The PDK used here is IHP SG13G2 with a modified .lib file: the timing, capacitance and power values were changed, while the .lef, .gds and wire RC files are unchanged. All results below are for the modified .lib, and differ from what the original PDK gives.

### src/rtl/event_counter_bank.sv
// event_counter_bank
// A bank of CHANNELS independent up/down counters, each WIDTH bits wide.
// Every channel can be cleared, loaded from a shared operand, incremented or
// decremented. A global mode selects wrap-around or saturating arithmetic.
//
// Ports:
//   clk            rising-edge clock for all state
//   reset          synchronous, active-high reset
//   clear          per-channel clear to zero (highest priority)
//   load           per-channel load of load_value
//   load_value     shared load operand
//   inc, dec       per-channel step requests (both together = hold)
//   sat_mode       1 = saturate at the ends, 0 = wrap around
//   compare_value  shared threshold for the match flags
//   ovf_clear      per-channel clear of the sticky overflow flag
//   rd_sel         channel select for rd_count (out of range reads 0)
//   count_flat     all counts, channel i at [i*WIDTH +: WIDTH]
//   rd_count       combinational readback of the selected channel
//   match          combinational count == compare_value per channel
//   wrap_pulse     registered one-cycle flag on a wrap in wrap mode
//   ovf_sticky     registered sticky flag on any wrap or blocked step
module event_counter_bank #(
   parameter int WIDTH    = 8,
   parameter int CHANNELS = 4,
   parameter int SEL_W    = 2
) (
   input  logic                      clk,
   input  logic                      reset,
   input  logic [CHANNELS-1:0]       clear,
   input  logic [CHANNELS-1:0]       load,
   input  logic [WIDTH-1:0]          load_value,
   input  logic [CHANNELS-1:0]       inc,
   input  logic [CHANNELS-1:0]       dec,
   input  logic                      sat_mode,
   input  logic [WIDTH-1:0]          compare_value,
   input  logic [CHANNELS-1:0]       ovf_clear,
   input  logic [SEL_W-1:0]          rd_sel,
   output logic [CHANNELS*WIDTH-1:0] count_flat,
   output logic [WIDTH-1:0]          rd_count,
   output logic [CHANNELS-1:0]       match,
   output logic [CHANNELS-1:0]       wrap_pulse,
   output logic [CHANNELS-1:0]       ovf_sticky
);

   localparam logic [WIDTH-1:0] ALL_ONES = {WIDTH{1'b1}};
   localparam logic [WIDTH-1:0] ZERO     = {WIDTH{1'b0}};
   localparam logic [WIDTH-1:0] ONE      = {{(WIDTH-1){1'b0}}, 1'b1};

   logic [WIDTH-1:0]    count_q    [CHANNELS];
   logic [WIDTH-1:0]    count_d    [CHANNELS];
   logic [CHANNELS-1:0] wrap_d;
   logic [CHANNELS-1:0] ovf_event;
   logic [CHANNELS-1:0] ovf_d;

   // Next-state logic per channel: clear beats load beats a single step.
   // A step that would cross an end of the range is an overflow event; in
   // wrap mode it wraps and pulses, in saturate mode the count just stays put.
   // The sticky flag is set by an event even if ovf_clear arrives together.
   always_comb begin
      wrap_d    = '0;
      ovf_event = '0;
      ovf_d     = '0;
      for (int i = 0; i < CHANNELS; i++) begin
         count_d[i] = count_q[i];
         if (clear[i]) begin
            count_d[i] = ZERO;
         end else if (load[i]) begin
            count_d[i] = load_value;
         end else if (inc[i] && !dec[i]) begin
            if (count_q[i] == ALL_ONES) begin
               ovf_event[i] = 1'b1;
               if (!sat_mode) begin
                  count_d[i] = ZERO;
                  wrap_d[i]  = 1'b1;
               end
            end else begin
               count_d[i] = count_q[i] + ONE;
            end
         end else if (dec[i] && !inc[i]) begin
            if (count_q[i] == ZERO) begin
               ovf_event[i] = 1'b1;
               if (!sat_mode) begin
                  count_d[i] = ALL_ONES;
                  wrap_d[i]  = 1'b1;
               end
            end else begin
               count_d[i] = count_q[i] - ONE;
            end
         end
         if (ovf_event[i]) begin
            ovf_d[i] = 1'b1;
         end else if (ovf_clear[i]) begin
            ovf_d[i] = 1'b0;
         end else begin
            ovf_d[i] = ovf_sticky[i];
         end
      end
   end

   // State registers; reset overrides every request in the same cycle.
   always_ff @(posedge clk) begin
      if (reset) begin
         for (int i = 0; i < CHANNELS; i++) begin
            count_q[i] <= ZERO;
         end
         wrap_pulse <= '0;
         ovf_sticky <= '0;
      end else begin
         for (int i = 0; i < CHANNELS; i++) begin
            count_q[i] <= count_d[i];
         end
         wrap_pulse <= wrap_d;
         ovf_sticky <= ovf_d;
      end
   end

   // Flatten the counts, build match flags and the readback mux. The select
   // is widened before comparing so a narrow rd_sel never aliases a channel,
   // and any select past the last channel reads back zero.
   always_comb begin
      rd_count = ZERO;
      for (int i = 0; i < CHANNELS; i++) begin
         count_flat[i*WIDTH +: WIDTH] = count_q[i];
         match[i] = (count_q[i] == compare_value);
         if (32'(rd_sel) == i) begin
            rd_count = count_q[i];
         end
      end
   end

endmodule

### config.mk
export PLATFORM = ihp-sg13g2
export DESIGN_NAME = event_counter_bank
export DESIGN_NICKNAME = d
export VERILOG_FILES = /design/src/rtl/event_counter_bank.sv
export SDC_FILE = /design/constraint.sdc
export NUM_CORES = 1
export LEC_CHECK = 0
export ABC_AREA = 1
export BUFFER_PORTS_ARGS = -buffer_cell sg13g2_buf_2
export CORE_MARGIN = 20
export CORE_UTILIZATION = 57
export CTS_CLUSTER_DIAMETER = 40
export DETAILED_ROUTE_END_ITERATION = 10
export GPL_ROUTABILITY_DRIVEN = 1
export LIB_FILES = /design/modified/sg13g2_stdcell_typ_1p20V_25C.lib
export PLACE_DENSITY = 0.88
export SLEW_MARGIN = 30
export SYNTH_ARGS = -nofsm -noshare
export SYNTH_HDL_FRONTEND = slang
export SYNTH_SLANG_ARGS = --single-unit
### constraint.sdc
create_clock -name clk -period 1.1 [get_ports clk]
set_input_delay 0.11 -clock clk [delete_from_list [all_inputs] [get_ports clk]]
set_output_delay 0.11 -clock clk [all_outputs]
set_load 0.02 [all_outputs]
### ihp-sg13g2_excerpts/config.mk
# From ihp-sg13g2/config.mk (excerpt)
# A value set with ?= is a default, which the design's own settings replace.
export DONT_USE_CELLS += \
sg13g2_lgcp_1 \
sg13g2_sighold \
sg13g2_slgcp_1 \
sg13g2_dfrbp_2
export IO_PLACER_V ?= Metal2
export IO_PLACER_H ?= Metal3
export MIN_ROUTING_LAYER    ?= Metal2
export MAX_ROUTING_LAYER    ?= Metal5
### ihp-sg13g2_excerpts/tech.lef
# From ihp-sg13g2/lef/sg13g2_tech.lef (excerpt)
LAYER Metal2
  TYPE ROUTING ;
  DIRECTION VERTICAL ;
  PITCH 0.48 ;
  WIDTH 0.20 ;
END Metal2
LAYER Metal3
  TYPE ROUTING ;
  DIRECTION HORIZONTAL ;
  PITCH 0.42 ;
  WIDTH 0.20 ;
END Metal3
LAYER Metal4
  TYPE ROUTING ;
  DIRECTION VERTICAL ;
  PITCH 0.48 ;
  WIDTH 0.20 ;
END Metal4
LAYER Metal5
  TYPE ROUTING ;
  DIRECTION HORIZONTAL ;
  PITCH 0.42 ;
  WIDTH 0.20 ;
END Metal5
# From ihp-sg13g2/lef/sg13g2_stdcell.lef (excerpt)
SITE CoreSite
  CLASS CORE ;
  SIZE 0.48 BY 3.78 ;
END CoreSite
### ihp-sg13g2_excerpts/setRC.tcl
# From ihp-sg13g2/setRC.tcl (excerpt)
# kohm/um and pF/um, for estimates until the routed wires are extracted.
set_layer_rc -layer Metal2 -resistance 2.53519E-03 -capacitance 1.69121E-04
set_layer_rc -layer Metal3 -resistance 1.54329E-03 -capacitance 1.82832E-04
set_layer_rc -layer Metal4 -resistance 6.31424E-04 -capacitance 1.66454E-04
set_layer_rc -layer Metal5 -resistance 6.84051E-04 -capacitance 8.57431E-05
set_wire_rc -signal -resistance 2.07259E-03 -capacitance 1.73072E-04
set_wire_rc -clock -resistance 2.48603E-03 -capacitance 1.44812E-04
### ihp-sg13g2_excerpts/modified/cells.lib
/* modified .lib: these are not the original PDK's values */
/* An excerpt, not the whole library; the values are the modified ones that the flow read. It holds,
   for a selection of cell families, the type with the most instances after synthesis (run 1). Some
   cells of the worst setup path after layout (run 1) are included. Some of that path's arcs have
   their delay table, with only the index points near the path's slews and loads. Further tables are
   examples, with their first few index points only. Everything else is left out. */
/* /design/modified/sg13g2_stdcell_typ_1p20V_25C.lib (modified) */
library (sg13g2_stdcell_typ_1p20V_25C) {
  delay_model : table_lookup;
  capacitive_load_unit (1,pf);
  leakage_power_unit : "1pW";
  time_unit : "1ns";
  voltage_unit : "1V";
  input_threshold_pct_fall : 50;
  input_threshold_pct_rise : 50;
  nom_voltage : 1.2;
  output_threshold_pct_fall : 50;
  output_threshold_pct_rise : 50;
  slew_lower_threshold_pct_fall : 20;
  slew_lower_threshold_pct_rise : 20;
  slew_upper_threshold_pct_fall : 80;
  slew_upper_threshold_pct_rise : 80;
  power_lut_template (POWER_7x7ds1) {
    variable_1 : input_transition_time;
    variable_2 : total_output_net_capacitance;
  }
  lu_table_template (TIMING_DELAY_7x7ds1) {
    variable_1 : input_net_transition;
    variable_2 : total_output_net_capacitance;
  }
  power_lut_template (passive_POWER_7x1ds1) {
    variable_1 : input_transition_time;
  }
  cell (sg13g2_a21oi_1) {
    area : 9.072;
    cell_leakage_power : 177.439;
    pin (Y) {
      direction : "output";
      function : "!((A1*A2)+B1)";
      max_capacitance : 0.3;
      timing () {
        related_pin : "A1";
        timing_sense : negative_unate;
        timing_type : combinational;
        cell_rise (TIMING_DELAY_7x7ds1) {
          index_1 ("0.0186, 0.0966");
          index_2 ("0.001, 0.0234, 0.039");
          values ( \
            "0.0253315, 0.0964996, 0.145117", \
            "0.0392298, 0.114027, 0.162874" \
          );
        }
      }
      internal_power () {
        related_pin : "B1";
        rise_power (POWER_7x7ds1) {
          index_1 ("0.0186, 0.0966");
          index_2 ("0.001, 0.0234, 0.039");
          values ( \
            "0.00116853, 0.00140168, 0.00138017", \
            "0.00113756, 0.00127201, 0.00129703" \
          );
        }
      }
    }
    pin (A1) {
      direction : "input";
      capacitance : 0.00418935;
    }
    pin (A2) {
      direction : "input";
      capacitance : 0.00423879;
    }
    pin (B1) {
      direction : "input";
      capacitance : 0.00400082;
    }
  }
  cell (sg13g2_and3_1) {
    area : 12.7008;
    cell_leakage_power : 137.862;
    pin (X) {
      direction : "output";
      function : "(A*B*C)";
      max_capacitance : 0.3;
      timing () {
        related_pin : "A";
        timing_sense : positive_unate;
        timing_type : combinational;
        cell_rise (TIMING_DELAY_7x7ds1) {
          index_1 ("0.0186, 0.0966, 0.174");
          index_2 ("0.001, 0.0234, 0.039");
          values ( \
            "0.0791124, 0.145647, 0.184334", \
            "0.107096, 0.17408, 0.213021", \
            "0.127467, 0.195802, 0.234762" \
          );
        }
      }
    }
    pin (A) {
      direction : "input";
      capacitance : 0.00304286;
    }
    pin (B) {
      direction : "input";
      capacitance : 0.00301729;
    }
    pin (C) {
      direction : "input";
      capacitance : 0.00302698;
    }
  }
  cell (sg13g2_buf_1) {
    area : 7.2576;
    cell_leakage_power : 88.2536;
    pin (X) {
      direction : "output";
      function : "A";
      max_capacitance : 0.3;
      timing () {
        related_pin : "A";
        timing_sense : positive_unate;
        timing_type : combinational;
        cell_fall (TIMING_DELAY_7x7ds1) {
          index_1 ("0.0186, 0.0966");
          index_2 ("0.0234, 0.039, 0.0648");
          values ( \
            "0.084155, 0.111364, 0.156131", \
            "0.110866, 0.138126, 0.18293" \
          );
        }
      }
    }
    pin (A) {
      direction : "input";
      capacitance : 0.00244446;
    }
  }
  cell (sg13g2_dfrbpq_1) {
    area : 48.9888;
    cell_leakage_power : 730.038;
    pin (Q) {
      direction : "output";
      function : "IQ";
      max_capacitance : 0.3;
      timing () {
        related_pin : "CLK";
        timing_sense : non_unate;
        timing_type : rising_edge;
        cell_rise (TIMING_DELAY_7x7ds1) {
          index_1 ("0.0186, 0.0966, 0.174");
          index_2 ("0.039, 0.0648, 0.108");
          values ( \
            "0.156274, 0.198678, 0.269208", \
            "0.178849, 0.221041, 0.291618", \
            "0.193916, 0.236101, 0.306656" \
          );
        }
      }
    }
    pin (CLK) {
      direction : "input";
      capacitance : 0.0034898;
      internal_power () {
        rise_power (passive_POWER_7x1ds1) {
          index_1 ("0.0186, 0.0966, 0.174");
          values ( \
            "0.00950025, 0.00916803, 0.00919073" \
          );
        }
      }
    }
    pin (D) {
      direction : "input";
      capacitance : 0.00178872;
    }
    pin (RESET_B) {
      direction : "input";
      capacitance : 0.00640919;
    }
    ff (IQ,IQN) {
      clear : "RESET_B'";
      clocked_on : "CLK";
      next_state : "D";
    }
  }
  cell (sg13g2_inv_1) {
    area : 5.4432;
    cell_leakage_power : 85.0543;
    pin (Y) {
      direction : "output";
      function : "!(A)";
      max_capacitance : 0.3;
      timing () {
        related_pin : "A";
        timing_sense : negative_unate;
        timing_type : combinational;
        cell_fall (TIMING_DELAY_7x7ds1) {
          index_1 ("0.0186, 0.0966");
          index_2 ("0.001, 0.0234");
          values ( \
            "0.0111349, 0.040403", \
            "0.0222232, 0.065996" \
          );
        }
      }
    }
    pin (A) {
      direction : "input";
      capacitance : 0.00367034;
    }
  }
  cell (sg13g2_nand2_1) {
    area : 7.2576;
    cell_leakage_power : 123.493;
    pin (Y) {
      direction : "output";
      function : "!(A*B)";
      max_capacitance : 0.3;
    }
    pin (A) {
      direction : "input";
      capacitance : 0.00395372;
    }
    pin (B) {
      direction : "input";
      capacitance : 0.00408002;
    }
  }
  cell (sg13g2_nand2_2) {
    area : 10.8864;
    pin (Y) {
      direction : "output";
      function : "!(A*B)";
      max_capacitance : 0.6;
      timing () {
        related_pin : "B";
        timing_sense : negative_unate;
        timing_type : combinational;
        cell_fall (TIMING_DELAY_7x7ds1) {
          index_1 ("0.0966, 0.174, 0.3294");
          index_2 ("0.001, 0.0468, 0.078");
          values ( \
            "0.0562084, 0.16675, 0.232614", \
            "0.0693118, 0.197669, 0.266517", \
            "0.0856889, 0.248431, 0.325543" \
          );
        }
      }
    }
    pin (A) {
      direction : "input";
      capacitance : 0.00766052;
    }
    pin (B) {
      direction : "input";
      capacitance : 0.00782699;
    }
  }
  cell (sg13g2_nor2_1) {
    area : 7.2576;
    cell_leakage_power : 119.41;
    pin (Y) {
      direction : "output";
      function : "!(A+B)";
      max_capacitance : 0.3;
      internal_power () {
        related_pin : "B";
        rise_power (POWER_7x7ds1) {
          index_1 ("0.0186, 0.0966");
          index_2 ("0.001, 0.0234, 0.039");
          values ( \
            "0.00143851, 0.00170757, 0.00170918", \
            "0.00138479, 0.00154445, 0.00156732" \
          );
        }
      }
    }
    pin (A) {
      direction : "input";
      capacitance : 0.00413532;
    }
    pin (B) {
      direction : "input";
      capacitance : 0.00396992;
    }
  }
  cell (sg13g2_nor3_2) {
    area : 16.3296;
    pin (Y) {
      direction : "output";
      function : "!(A+B+C)";
      max_capacitance : 0.6;
      timing () {
        related_pin : "B";
        timing_sense : negative_unate;
        timing_type : combinational;
        cell_rise (TIMING_DELAY_7x7ds1) {
          index_1 ("0.0186, 0.0966, 0.174");
          index_2 ("0.001, 0.0468");
          values ( \
            "0.0472292, 0.196658", \
            "0.0651478, 0.217896", \
            "0.0757776, 0.237013" \
          );
        }
      }
    }
    pin (A) {
      direction : "input";
      capacitance : 0.00783318;
    }
    pin (B) {
      direction : "input";
      capacitance : 0.00782245;
    }
    pin (C) {
      direction : "input";
      capacitance : 0.00757772;
    }
  }
  cell (sg13g2_o21ai_1) {
    area : 9.072;
    cell_leakage_power : 149.435;
    pin (Y) {
      direction : "output";
      function : "!((A1+A2)*B1)";
      max_capacitance : 0.3;
      timing () {
        related_pin : "A1";
        timing_sense : negative_unate;
        timing_type : combinational;
        cell_rise (TIMING_DELAY_7x7ds1) {
          index_1 ("0.0186, 0.0966, 0.174");
          index_2 ("0.001, 0.0234, 0.039");
          values ( \
            "0.051468, 0.172193, 0.254858", \
            "0.0734182, 0.197145, 0.280027", \
            "0.0876907, 0.218499, 0.301685" \
          );
        }
      }
    }
    pin (A1) {
      direction : "input";
      capacitance : 0.00374242;
    }
    pin (A2) {
      direction : "input";
      capacitance : 0.00370807;
    }
    pin (B1) {
      direction : "input";
      capacitance : 0.00356269;
    }
  }
  cell (sg13g2_tiehi) {
    area : 7.2576;
    cell_leakage_power : 85.9378;
    pin (L_HI) {
      direction : "output";
      function : "1";
    }
  }
  cell (sg13g2_xnor2_1) {
    area : 14.5152;
    cell_leakage_power : 208.401;
    pin (Y) {
      direction : "output";
      function : "!(A^B)";
      max_capacitance : 0.3;
      timing () {
        related_pin : "A";
        timing_sense : non_unate;
        timing_type : combinational;
        cell_rise (TIMING_DELAY_7x7ds1) {
          index_1 ("0.0186, 0.0966, 0.174");
          index_2 ("0.001, 0.0234");
          values ( \
            "0.0397092, 0.136083", \
            "0.0598146, 0.159566", \
            "0.0723045, 0.179848" \
          );
        }
      }
    }
    pin (A) {
      direction : "input";
      capacitance : 0.00668993;
    }
    pin (B) {
      direction : "input";
      capacitance : 0.00605509;
    }
  }
}
Results with the modified .lib:
* Cells and area after synthesis (run 1), for the excerpt's cell types *
instances and area
  library cell                   number  area of all instances (µm²)
  inv_1                          104     566.1
  nor2_1                         83      602.4
  a21oi_1                        76      689.5
  dfrbpq_1                       40      1959.6
  xnor2_1                        33      479.0
  nand2_1                        31      225.0
  nor3_2                         17      277.6
  buf_1                          16      116.1
  nand2_2                        8       87.1
  o21ai_1                        5       45.4
  and3_1                         4       50.8
  tiehi                          1       7.3
  types not in the excerpt (15)  158     1736.8
  all cells                      576     6842.5

* Cell delays on the worst setup path of the routed design (run 1) *
Extracted parasitics: loads include the wires, and delays are computed at the effective capacitance, not at the whole load.

start of the path
  path type = register to register
  launch clock arrival = 0.1790 ns

arc by arc
  library cell  arc     transitions  wire delay to the input (ns)  input slew (ns)  fanout  load (pF)  arc delay (ns)
  dfrbpq_1      CLK->Q  rise->rise   0.0000                        0.0394           6       0.0446     0.1710
  nand2_2       B->Y    rise->fall   0.0007                        0.1095           4       0.0241     0.1155
  nor3_2        B->Y    fall->rise   0.0003                        0.0909           2       0.0149     0.1101
  nand2_2       A->Y    rise->fall   0.0001                        0.0944           2       0.0136     0.0796
  nor2_2        B->Y    fall->rise   0.0001                        0.0608           2       0.0135     0.0616
  nand2_2       A->Y    rise->fall   0.0001                        0.0560           2       0.0113     0.0614
  nor2_1        B->Y    fall->rise   0.0001                        0.0531           1       0.0088     0.0684
  a21oi_2       B1->Y   rise->fall   0.0000                        0.0684           8       0.0421     0.0511
  buf_1         A->X    fall->fall   0.0006                        0.0741           5       0.0247     0.1053
  nor3_1        C->Y    fall->rise   0.0003                        0.0647           1       0.0049     0.0770
  inv_1         A->Y    rise->fall   0.0000                        0.0770           1       0.0052     0.0269
  a21oi_1       A1->Y   fall->rise   0.0000                        0.0180           1       0.0044     0.0359

at the end point
  data arrival time = 1.1451 ns
  required time = 1.2085 ns
  path slack = 0.0634 ns

Results with the modified .lib:
==> impl_metrics.ini, run 1 <==
[outcome]
status = complete, no violations

[finish]
nNetsFinal = 773
mostFrequentLayoutCell = inv_1
area_delta_synth_final_pct = 18.27
n_antenna_cell = 0
final_cell_mix = 104 x inv_1, 96 x buf_2, 83 x nor2_1
stdcell_area_mm2 = 0.008094
drive_gt1_frac = 0.2123

[detailed_routing]
dr.pass1.iters = 5
detail_route.vias_per_cell = 6.060
drc_errors = 0
ant_nets = 0
routed_wl_um = 17970
vias = 4424
wire_per_inst_um = 24.62
dr.first_iter.drc_count = 387

[yosys]
synth-seq-cells = 40
synth_comb_area_leader = simple AND/OR/NAND/NOR gates
synth_mux_area_frac = 0
yosys.area_share.simple = 0.3076
synth_top_area_share = 0.2864
synth_compound_area_frac = 0.1846
synth_flop_cell = dfrbpq_1
ys_top_cells_by_area = dfrbpq_1 29%, a21oi_1 10%, nor2_1 8.8%, inv_1 8.3%, xnor2_1 7.0%
syn_inst = 576
synthXorXnorAreaFrac = 0.08697
synth-seq-area-share = 0.2864
yosys.area.top_type = dfrbpq_1
ys_types = 27
netlist_area_mm2 = 0.006844
syn_avg_cell_area_um2 = 11.88
synth_warnings = 1

[global_routing]
gr-total-overflow = 0
grt_pass1_vias = 4060
grt_pass1_wl_um = 26730
grt.total_usage = 0.1076
antenna_found_initial = 0
grt_max_degree = 9

[sta]
maxSlewHeadroom = 0.8787
rsz0062_at_grt = false
clock_skew_ns = 0.007024
timing.fmax_mhz = 964.7
hold_slack_ns = 0.04091
finalCritPeriodShare = 0.9424
slew_violations = 0
setup-violations-final = 0
period_minus_slack_ns = 1.037
worst-slew-pin-transition_ns = 0.3043
hold_viol = 0
drv_fanout = 0
setup_tns_ns = 0

[clock_network]
clockBufferDepth = 2
path_clk_slew_ns = 0.04
cts_tree = done
cts_hold_buf = 0
clk_latency_ns = 0.18
clock_sinks = 40
numCtsBuffers = 9
cts_max_level = 3
cts_root_buf = buf_4

[place]
gp_congestion = 0.5555
hpwlAfterDp_um = 14400
post_dp_cell_area_mm2 = 0.007902
portBuffers = 92

[floorplan]
start_util = 0.5935
ios = 93
nWellTaps = 0
die-area_mm2 = 0.02237
die_y_um = 149.6
placement_rows = 28
die_w_um = 149.6
core_region_area_mm2 = 0.01153

[power_and_ir_drop]
fin_total_pwr_w = 0.003188
leakagePower_nw = 336.9
power_density_mw_per_mm2 = 393.8
max-vdd-ir-drop_v = 0.005281

[worst_setup_path]
cp_top_family = simple AND/OR/NAND/NOR gates
crit_buf_inv = 2
crit_path_frequent_cell = nand2_2
path_cells = nand2_2 -> nor3_2 -> nand2_2 -> nor2_2 -> nand2_2 -> nor2_1 -> a21oi_2 -> buf_1 -> nor3_1 -> inv_1 -> a21oi_1
cp-start-kind = flip-flop
critPathCaptureType = flip-flop
crit_path_max_fanout = 8
crit_slowest_cell = dfrbpq_1
cp.arrival_ns = 1.15
required_ns = 1.21
crit_type = flip-flop to flip-flop
crit_path_max_incr_delay_ns = 0.17

[worst_hold_path]
holdCritPathClass = input port to flip-flop

[flow_run]
maxCapViolations = 0
==> what timing repair did <==
action,4_1_cts,5_1_grt
endpoints found under the hold margin,0,0
setup buffers,0,5
gates resized for setup,0,9
endpoints found under the setup margin,0,13
==> sequential cells by signal, indices dropped and copies added, names as in the netlist <==
register,cells
ovf_sticky,4
wrap_pulse,4
count_q,32
==> metrics by stage <==
step           worst slack [ns]  instances    util
5_1_grt                0.004192        730  0.7019
3_3_place_gp             0.1091        716  0.6852
4_1_cts                 0.02622        725  0.6965
6_report                0.06338        730  0.7019
2_1_floorplan            0.1758        615       -
3_5_place_dp            0.03206        716  0.6852
==> where the power goes <==
part / switching, W / internal [W]
Clock: 0.000388 / 0.000157
Sequential: 0.0000825 / 0.00176
Combinational: 0.000615 / 0.000188
Total: 0.00109 / 0.00210
==> layout make-up <==
| type | instances | area (µm²) |
|---|---|---|
| clock buffers | 9 | 130.6 |
| fillers | 639 | 3438 |
| inverters | 107 | 587.9 |
| multi-input cells | 402 | 3975 |
| flip-flops and latches | 40 | 1970 |
| tie cells | 40 | 290.3 |
| repair buffers | 132 | 1139 |
==> kinds of logic (layout without fill, tap and decap cells) <==
logic type | Yosys count | count (layout)
simple gates | 234 | 234
buf+inv | 133 | 248
compound gates | 127 | 127
xor+xnor | 41 | 41
flops | 40 | 40
other cells | 1 | 40
==> cells in the mapped netlist (3+ instances only) <==
master / instances
inv_1: 104
nor2_1: 83
a21oi_1: 76
nor3_1: 45
dfrbpq_1: 40
a22oi_1: 38
xnor2_1: 33
nand2_1: 31
nor3_2: 17
buf_1: 16
nor2b_1: 13
nor2_2: 9
nand2_2: 8
nand2b_1: 8
xor2_1: 8
buf_8: 7
nand3_1: 6
nor4_1: 5
o21ai_1: 5
a21oi_2: 4
a221oi_1: 4
and3_1: 4
nand4_1: 4
buf_4: 3
inv_2: 3
==> final timing paths <==
path / from / end / slack, ns / cells past startpoint
max: count_q[3][1] / count_q[3][1] / 0.06 / 11
min: reset / ovf_sticky[2] / 0.04 / 2
max reg2reg: count_q[3][1] / count_q[3][1] / 0.06 / 11
min reg2reg: ovf_sticky[2] / ovf_sticky[2] / 0.19 / 2
==> layer usage <==
metal   part of all wire  routed length, µm  vias up  track usage
Metal2              0.48               8698     1951       0.2812
Metal1                 -                  -     2181            -
Metal5            0.0021                 37        -            0
Metal3              0.41               7430      285       0.1555
Metal4              0.10               1805        7      0.01049
Note: power is estimated with default switching activity, not from simulation.
==> run 2: changes to the inputs <==
--- a/config.mk
+++ b/config.mk
@@ -14,6 +14,7 @@
 export GPL_ROUTABILITY_DRIVEN = 1
 export LIB_FILES = /design/modified/sg13g2_stdcell_typ_1p20V_25C.lib
 export PLACE_DENSITY = 0.88
+export RECOVER_POWER = 25
 export SLEW_MARGIN = 30
 export SYNTH_ARGS = -nofsm -noshare
 export SYNTH_HDL_FRONTEND = slang
Results with the modified .lib:
==> run 2 against run 1 <==
Net effect: total power is essentially flat; non-clock buffer count is the same; global-route usage is the same; flip-flop and latch count is the same; critical path type unchanged; final area shrank 0.38%; register-to-register slack is essentially flat; clock power is essentially flat; first-iteration DRC count shrank 11%; highest routed layer unchanged; sequential share of layout area grew 0.093 points; critical path depth is the same.
==> impl_metrics.ini, run 2 (same netlist as run 1, synthesis figures left out) <==
[floorplan]
nWellTaps = 0
die_y_um = 149.6
start_util = 0.5935
die-area_mm2 = 0.02237
placement_rows = 28
ios = 93
die_w_um = 149.6
core_region_area_mm2 = 0.01153

[sta]
fin_ws_ns = 0.06287
timing.fmax_mhz = 964.2
setup_tns_ns = 0
slew_violations = 0
clock_skew_ns = 0.006518
drv_fanout = 0
worst-slew-pin-transition_ns = 0.2947
hold_viol = 0
setup-violations-final = 0
hold_slack_ns = 0.04362
rsz0062_at_grt = false
period_minus_slack_ns = 1.037
maxSlewHeadroom = 0.8825
finalCritPeriodShare = 0.9428

[power_and_ir_drop]
power_density_mw_per_mm2 = 395.0
max-vdd-ir-drop_v = 0.005334
fin_total_pwr_w = 0.003185
leakagePower_nw = 336.9

[worst_setup_path]
cp.arrival_ns = 1.14
cp-start-kind = flip-flop
crit_type = flip-flop to flip-flop
crit_path_max_fanout = 8
required_ns = 1.21
critPathCaptureType = flip-flop

[detailed_routing]
ant_nets = 0
detail_route.vias_per_cell = 6.068
dr.first_iter.drc_count = 346
wire_per_inst_um = 24.57
vias = 4430
routed_wl_um = 17940
drc_errors = 0
dr.pass1.iters = 5

[clock_network]
path_clk_slew_ns = 0.04
clockBufferDepth = 2
cts_tree = done
cts_root_buf = buf_4
cts_max_level = 3
numCtsBuffers = 9
clock_sinks = 40
clk_latency_ns = 0.18

[global_routing]
grt.total_usage = 0.1076
antenna_found_initial = 0
grt_max_degree = 9
grt_pass1_vias = 4060
gr-total-overflow = 0
grt_pass1_wl_um = 26730

[flow_run]
maxCapViolations = 0

[place]
place_worst_setup_slack_ns = 0.03206
portBuffers = 92
hpwlAfterDp_um = 14400
gp_congestion = 0.5555

[finish]
nNetsFinal = 773
final_cell_mix = 104 x inv_1, 83 x nor2_1, 79 x buf_2
drive_gt1_frac = 0.1890
area_delta_synth_final_pct = 17.82
largest_reg_flops = 32
largest-register = count_q
n_antenna_cell = 0
mostFrequentLayoutCell = inv_1
largestRegisters = count_q: 32 flops, ovf_sticky: 4 flops, wrap_pulse: 4 flops
nFillCells = 646

[outcome]
status = complete, no violations

[worst_hold_path]
holdCritPathClass = input port to flip-flop
## run 2: cell types whose count changed in the layout (fill, tap and decap cells not counted)
cell   previous run  this run
buf_1            35        52
buf_2            96        79
## run 2: cell type report
type / count / area [µm²] / area share
Multi-Input combinational cell: 402 / 3975 / 0.4930
Timing Repair Buffer: 132 / 1109 / 0.1375
Inverter: 107 / 587.9 / 0.07291
Sequential cell: 40 / 1970 / 0.2444
Clock buffer: 9 / 130.6 / 0.01620
Tie cell: 40 / 290.3 / 0.03600
## run 2: worst paths after layout
kind	slack, ns	from	cells after the start	end
setup / recovery	0.06	count_q[3][1]	11	count_q[3][1]
hold / removal	0.04	reset	2	ovf_sticky[2]
setup reg to reg	0.06	count_q[3][1]	11	count_q[3][1]
hold reg to reg	0.19	ovf_sticky[2]	2	ovf_sticky[2]
## run 2: per-stage QoR
| step | std cells | instance area (µm²) | utilization |
|---|---|---|---|
| 2_1_floorplan | 615 | 7127 | - |
| 3_3_place_gp | 716 | 7902 | 0.6852 |
| 3_5_place_dp | 716 | 7902 | 0.6852 |
| 4_1_cts | 725 | 8032 | 0.6965 |
| 5_1_grt | 730 | 8063 | 0.6992 |
| 6_report | 730 | 8063 | 0.6992 |
## run 2: routing by layer
| layer | part of all wire | GRT usage | routed length, µm |
|---|---|---|---|
| Metal2 | 0.48 | 0.2812 | 8559 |
| Metal4 | 0.11 | 0.01049 | 1932 |
| Metal5 | 0.0041 | 0 | 74 |
| Metal3 | 0.41 | 0.1555 | 7370 |
## run 2: timing repair
item | 4_1_cts | 5_1_grt
hold buffers | 0 | 0
resized for setup | 0 | 9
endpoints found under the setup margin | 0 | 13
setup buffers | 0 | 5
## run 2: worst max-delay path, stage by stage (launching register included)
cell and delay [ns]:
dfrbpq_1 0.17, nand2_2 0.12, nor3_2 0.11, nand2_2 0.08, nor2_2 0.06, nand2_2 0.06
nor2_1 0.07, a21oi_2 0.05, buf_1 0.11, nor3_1 0.08, inv_1 0.03, a21oi_1 0.04
## run 2: report_power, final
part / internal [W] / switching [W] / total [W]
Combinational: 0.000186 / 0.000614 / 0.000801
Clock: 0.000157 / 0.000389 / 0.000546
Sequential: 0.00176 / 0.0000822 / 0.00184
Total: 0.00210 / 0.00108 / 0.00318
==> run 3: changes to the inputs <==
--- a/config.mk
+++ b/config.mk
@@ -5,7 +5,7 @@
 export SDC_FILE = /design/constraint.sdc
 export NUM_CORES = 1
 export LEC_CHECK = 0
-export ABC_AREA = 1
+export ABC_AREA = 0
 export BUFFER_PORTS_ARGS = -buffer_cell sg13g2_buf_2
 export CORE_MARGIN = 20
 export CORE_UTILIZATION = 57
Results with the modified .lib:
==> run 3 against run 2 <==
Net effect: die area grew 0.54%; synthesized area increased by 0.74%; critical path type unchanged; clock power is 4% higher; critical path depth shrank 6; non-clock buffer count rose by 17; global-route usage up 0.37 points; register-to-register slack about the same; largest power group unchanged.
==> impl_metrics.ini, run 3 <==
[place]
dp.cells = 620
portBuffers = 92
hpwlAfterDp_um = 15060
post_dp_cell_area_mm2 = 0.007840
gp_congestion = 0.5117

[worst_hold_path]
min_path_cells = 2
holdCritPathClass = input port to flip-flop
min_from = reset
min_to = ovf_sticky[3]

[sta]
finalCritPeriodShare = 0.9405
worst-slew-pin-transition_ns = 0.2933
maxSlewHeadroom = 0.8830
drv_fanout = 0
setup_tns_ns = 0
rsz0062_at_grt = false
hold_viol = 0
clock_skew_ns = 0.004339
setup-violations-final = 0
period_minus_slack_ns = 1.035
slew_violations = 0
timing.fmax_mhz = 966.6

[yosys]
synth-seq-area-share = 0.2842
syn_avg_cell_area_um2 = 14.13
ys_top_cells_by_area = dfrbpq_1 28%, xnor2_1 9.5%, mux4_1 4.4%, nor3_1 3.9%, buf_1 3.7%
yosys.area.top_type = dfrbpq_1
synth_warnings = 1
syn_inst = 488
ys_types = 37
synth_most_common_cell = xnor2_1
synth_flop_cell = dfrbpq_1
synth-seq-cells = 40
netlist_area_mm2 = 0.006895
synth_top_area_share = 0.2842
synth_common_cells = 45 x xnor2_1, 40 x dfrbpq_1, 35 x buf_1

[global_routing]
grt_pass1_vias = 3914
grt_pass1_wl_um = 27650
grt_max_degree = 9
gr-total-overflow = 0
grt.total_usage = 0.1113
antenna_found_initial = 0

[floorplan]
ios = 93
start_util = 0.5952
nWellTaps = 0
die_y_um = 150.0
die-area_mm2 = 0.02249
die_w_um = 150.0
placement_rows = 28
core_region_area_mm2 = 0.01158

[detailed_routing]
dr.pass1.iters = 5
drc_errors = 0
wire_per_inst_um = 29.43
detail_route.vias_per_cell = 6.707
routed_wl_um = 18510
dr.first_iter.drc_count = 446
vias = 4219
ant_nets = 0

[worst_setup_path]
crit_path_max_fanout = 8
rr_worst_depth = 5
required_ns = 1.21
cp-startpoint = count_q[3][7]
critPathCaptureType = flip-flop
ff2ff_setup_slack_ns = 0.07
rr_endpoint = count_q[3][2]
cp-start-kind = flip-flop
crit_type = flip-flop to flip-flop
cp.arrival_ns = 1.14
regToRegStartpoint = count_q[3][7]

[finish]
nNetsFinal = 672
stdcell_area_mm2 = 0.007940
fin_cells = 629
mostFrequentLayoutCell = buf_1
final_cell_mix = 79 x buf_1, 70 x buf_2, 45 x xnor2_1
area_delta_synth_final_pct = 15.16
largestRegisters = count_q: 32 flops, ovf_sticky: 4 flops, wrap_pulse: 4 flops
n_antenna_cell = 0
drive_gt1_frac = 0.1479
largest_reg_flops = 32
largest-register = count_q

[power_and_ir_drop]
power_density_mw_per_mm2 = 405.7
max-vdd-ir-drop_v = 0.01123
leakagePower_nw = 356.3
fin_total_pwr_w = 0.003221

[clock_network]
cts_root_buf = buf_4
cts_tree = done
cts_max_level = 3
numCtsBuffers = 9
path_clk_slew_ns = 0.04
clk_latency_ns = 0.18
clock_sinks = 40
cts_setup_buffers = 0
clockBufferDepth = 2

[flow_run]
maxCapViolations = 0

[outcome]
status = complete, no violations
run 3: cell type report:
| cell class | count | area, µm² |
|---|---|---|
| Sequential cell | 40 | 1960 |
| Inverter | 15 | 81.65 |
| Multi-Input combinational cell | 376 | 4269 |
| Timing Repair Buffer | 149 | 1208 |
| Clock buffer | 9 | 130.6 |
| Fill cell | 601 | 3643 |
| Tie cell | 40 | 290.3 |
run 3: metal layers:
layer	track usage	wire length, µm
Metal2	0.2836	8829
Metal3	0.1700	8096
Metal5	0	72
Metal4	0.005626	1514
run 3: kinds of logic after synthesis:
family | after synthesis | share of synthesized area
buffers and inverters | 71 | 0.09711
AO/OA/AOI/OAI | 62 | 0.08759
other | 1 | 0.001053
flip-flops | 40 | 0.2842
AND/OR/NAND/NOR | 253 | 0.3700
multiplexers | 16 | 0.06527
XOR/XNOR | 45 | 0.09474
run 3: metrics by stage:
step	setup slack, ns	hold WS (ns)	utilization
2_1_floorplan	0.1048	0.1751	-
3_3_place_gp	0.1384	0.1861	0.6768
3_5_place_dp	0.1022	0.1891	0.6768
4_1_cts	0.09106	0.02128	0.6881
5_1_grt	0.02642	0.01694	0.6855
6_report	0.06544	0.02861	0.6855
run 3: report_power, final:
group,switching (W),internal [W],total [W]
Combinational,0.000588,0.000217,0.000806
Sequential,0.0000848,0.00176,0.00185
Clock,0.000408,0.000157,0.000566
run 3: what timing repair did:
item,CTS,global route
hold buffers,0,0
resized for setup,0,1
setup endpoints to repair,0,1
run 3: worst max-delay path by stage:
stage / endpoint / slack [ns] / depth (start not counted)
finish: count_q[3][2] / 0.07 / 5
global route: count_q[0][1] / 0.03 / 6
CTS: count_q[3][2] / 0.09 / 5
detailed placement: count_q[1][3] / 0.10 / 7
global placement: count_q[1][3] / 0.14 / 7
floorplan: count_q[0][5] / 0.10 / 7
run 3: worst max-delay path, stage by stage, from the launching register on:
cell and delay, ns:
dfrbpq_1 0.17, or4_1 0.17, nor4_1 0.22, nor3_2 0.14
mux2_1 0.18, nand3b_1 0.09
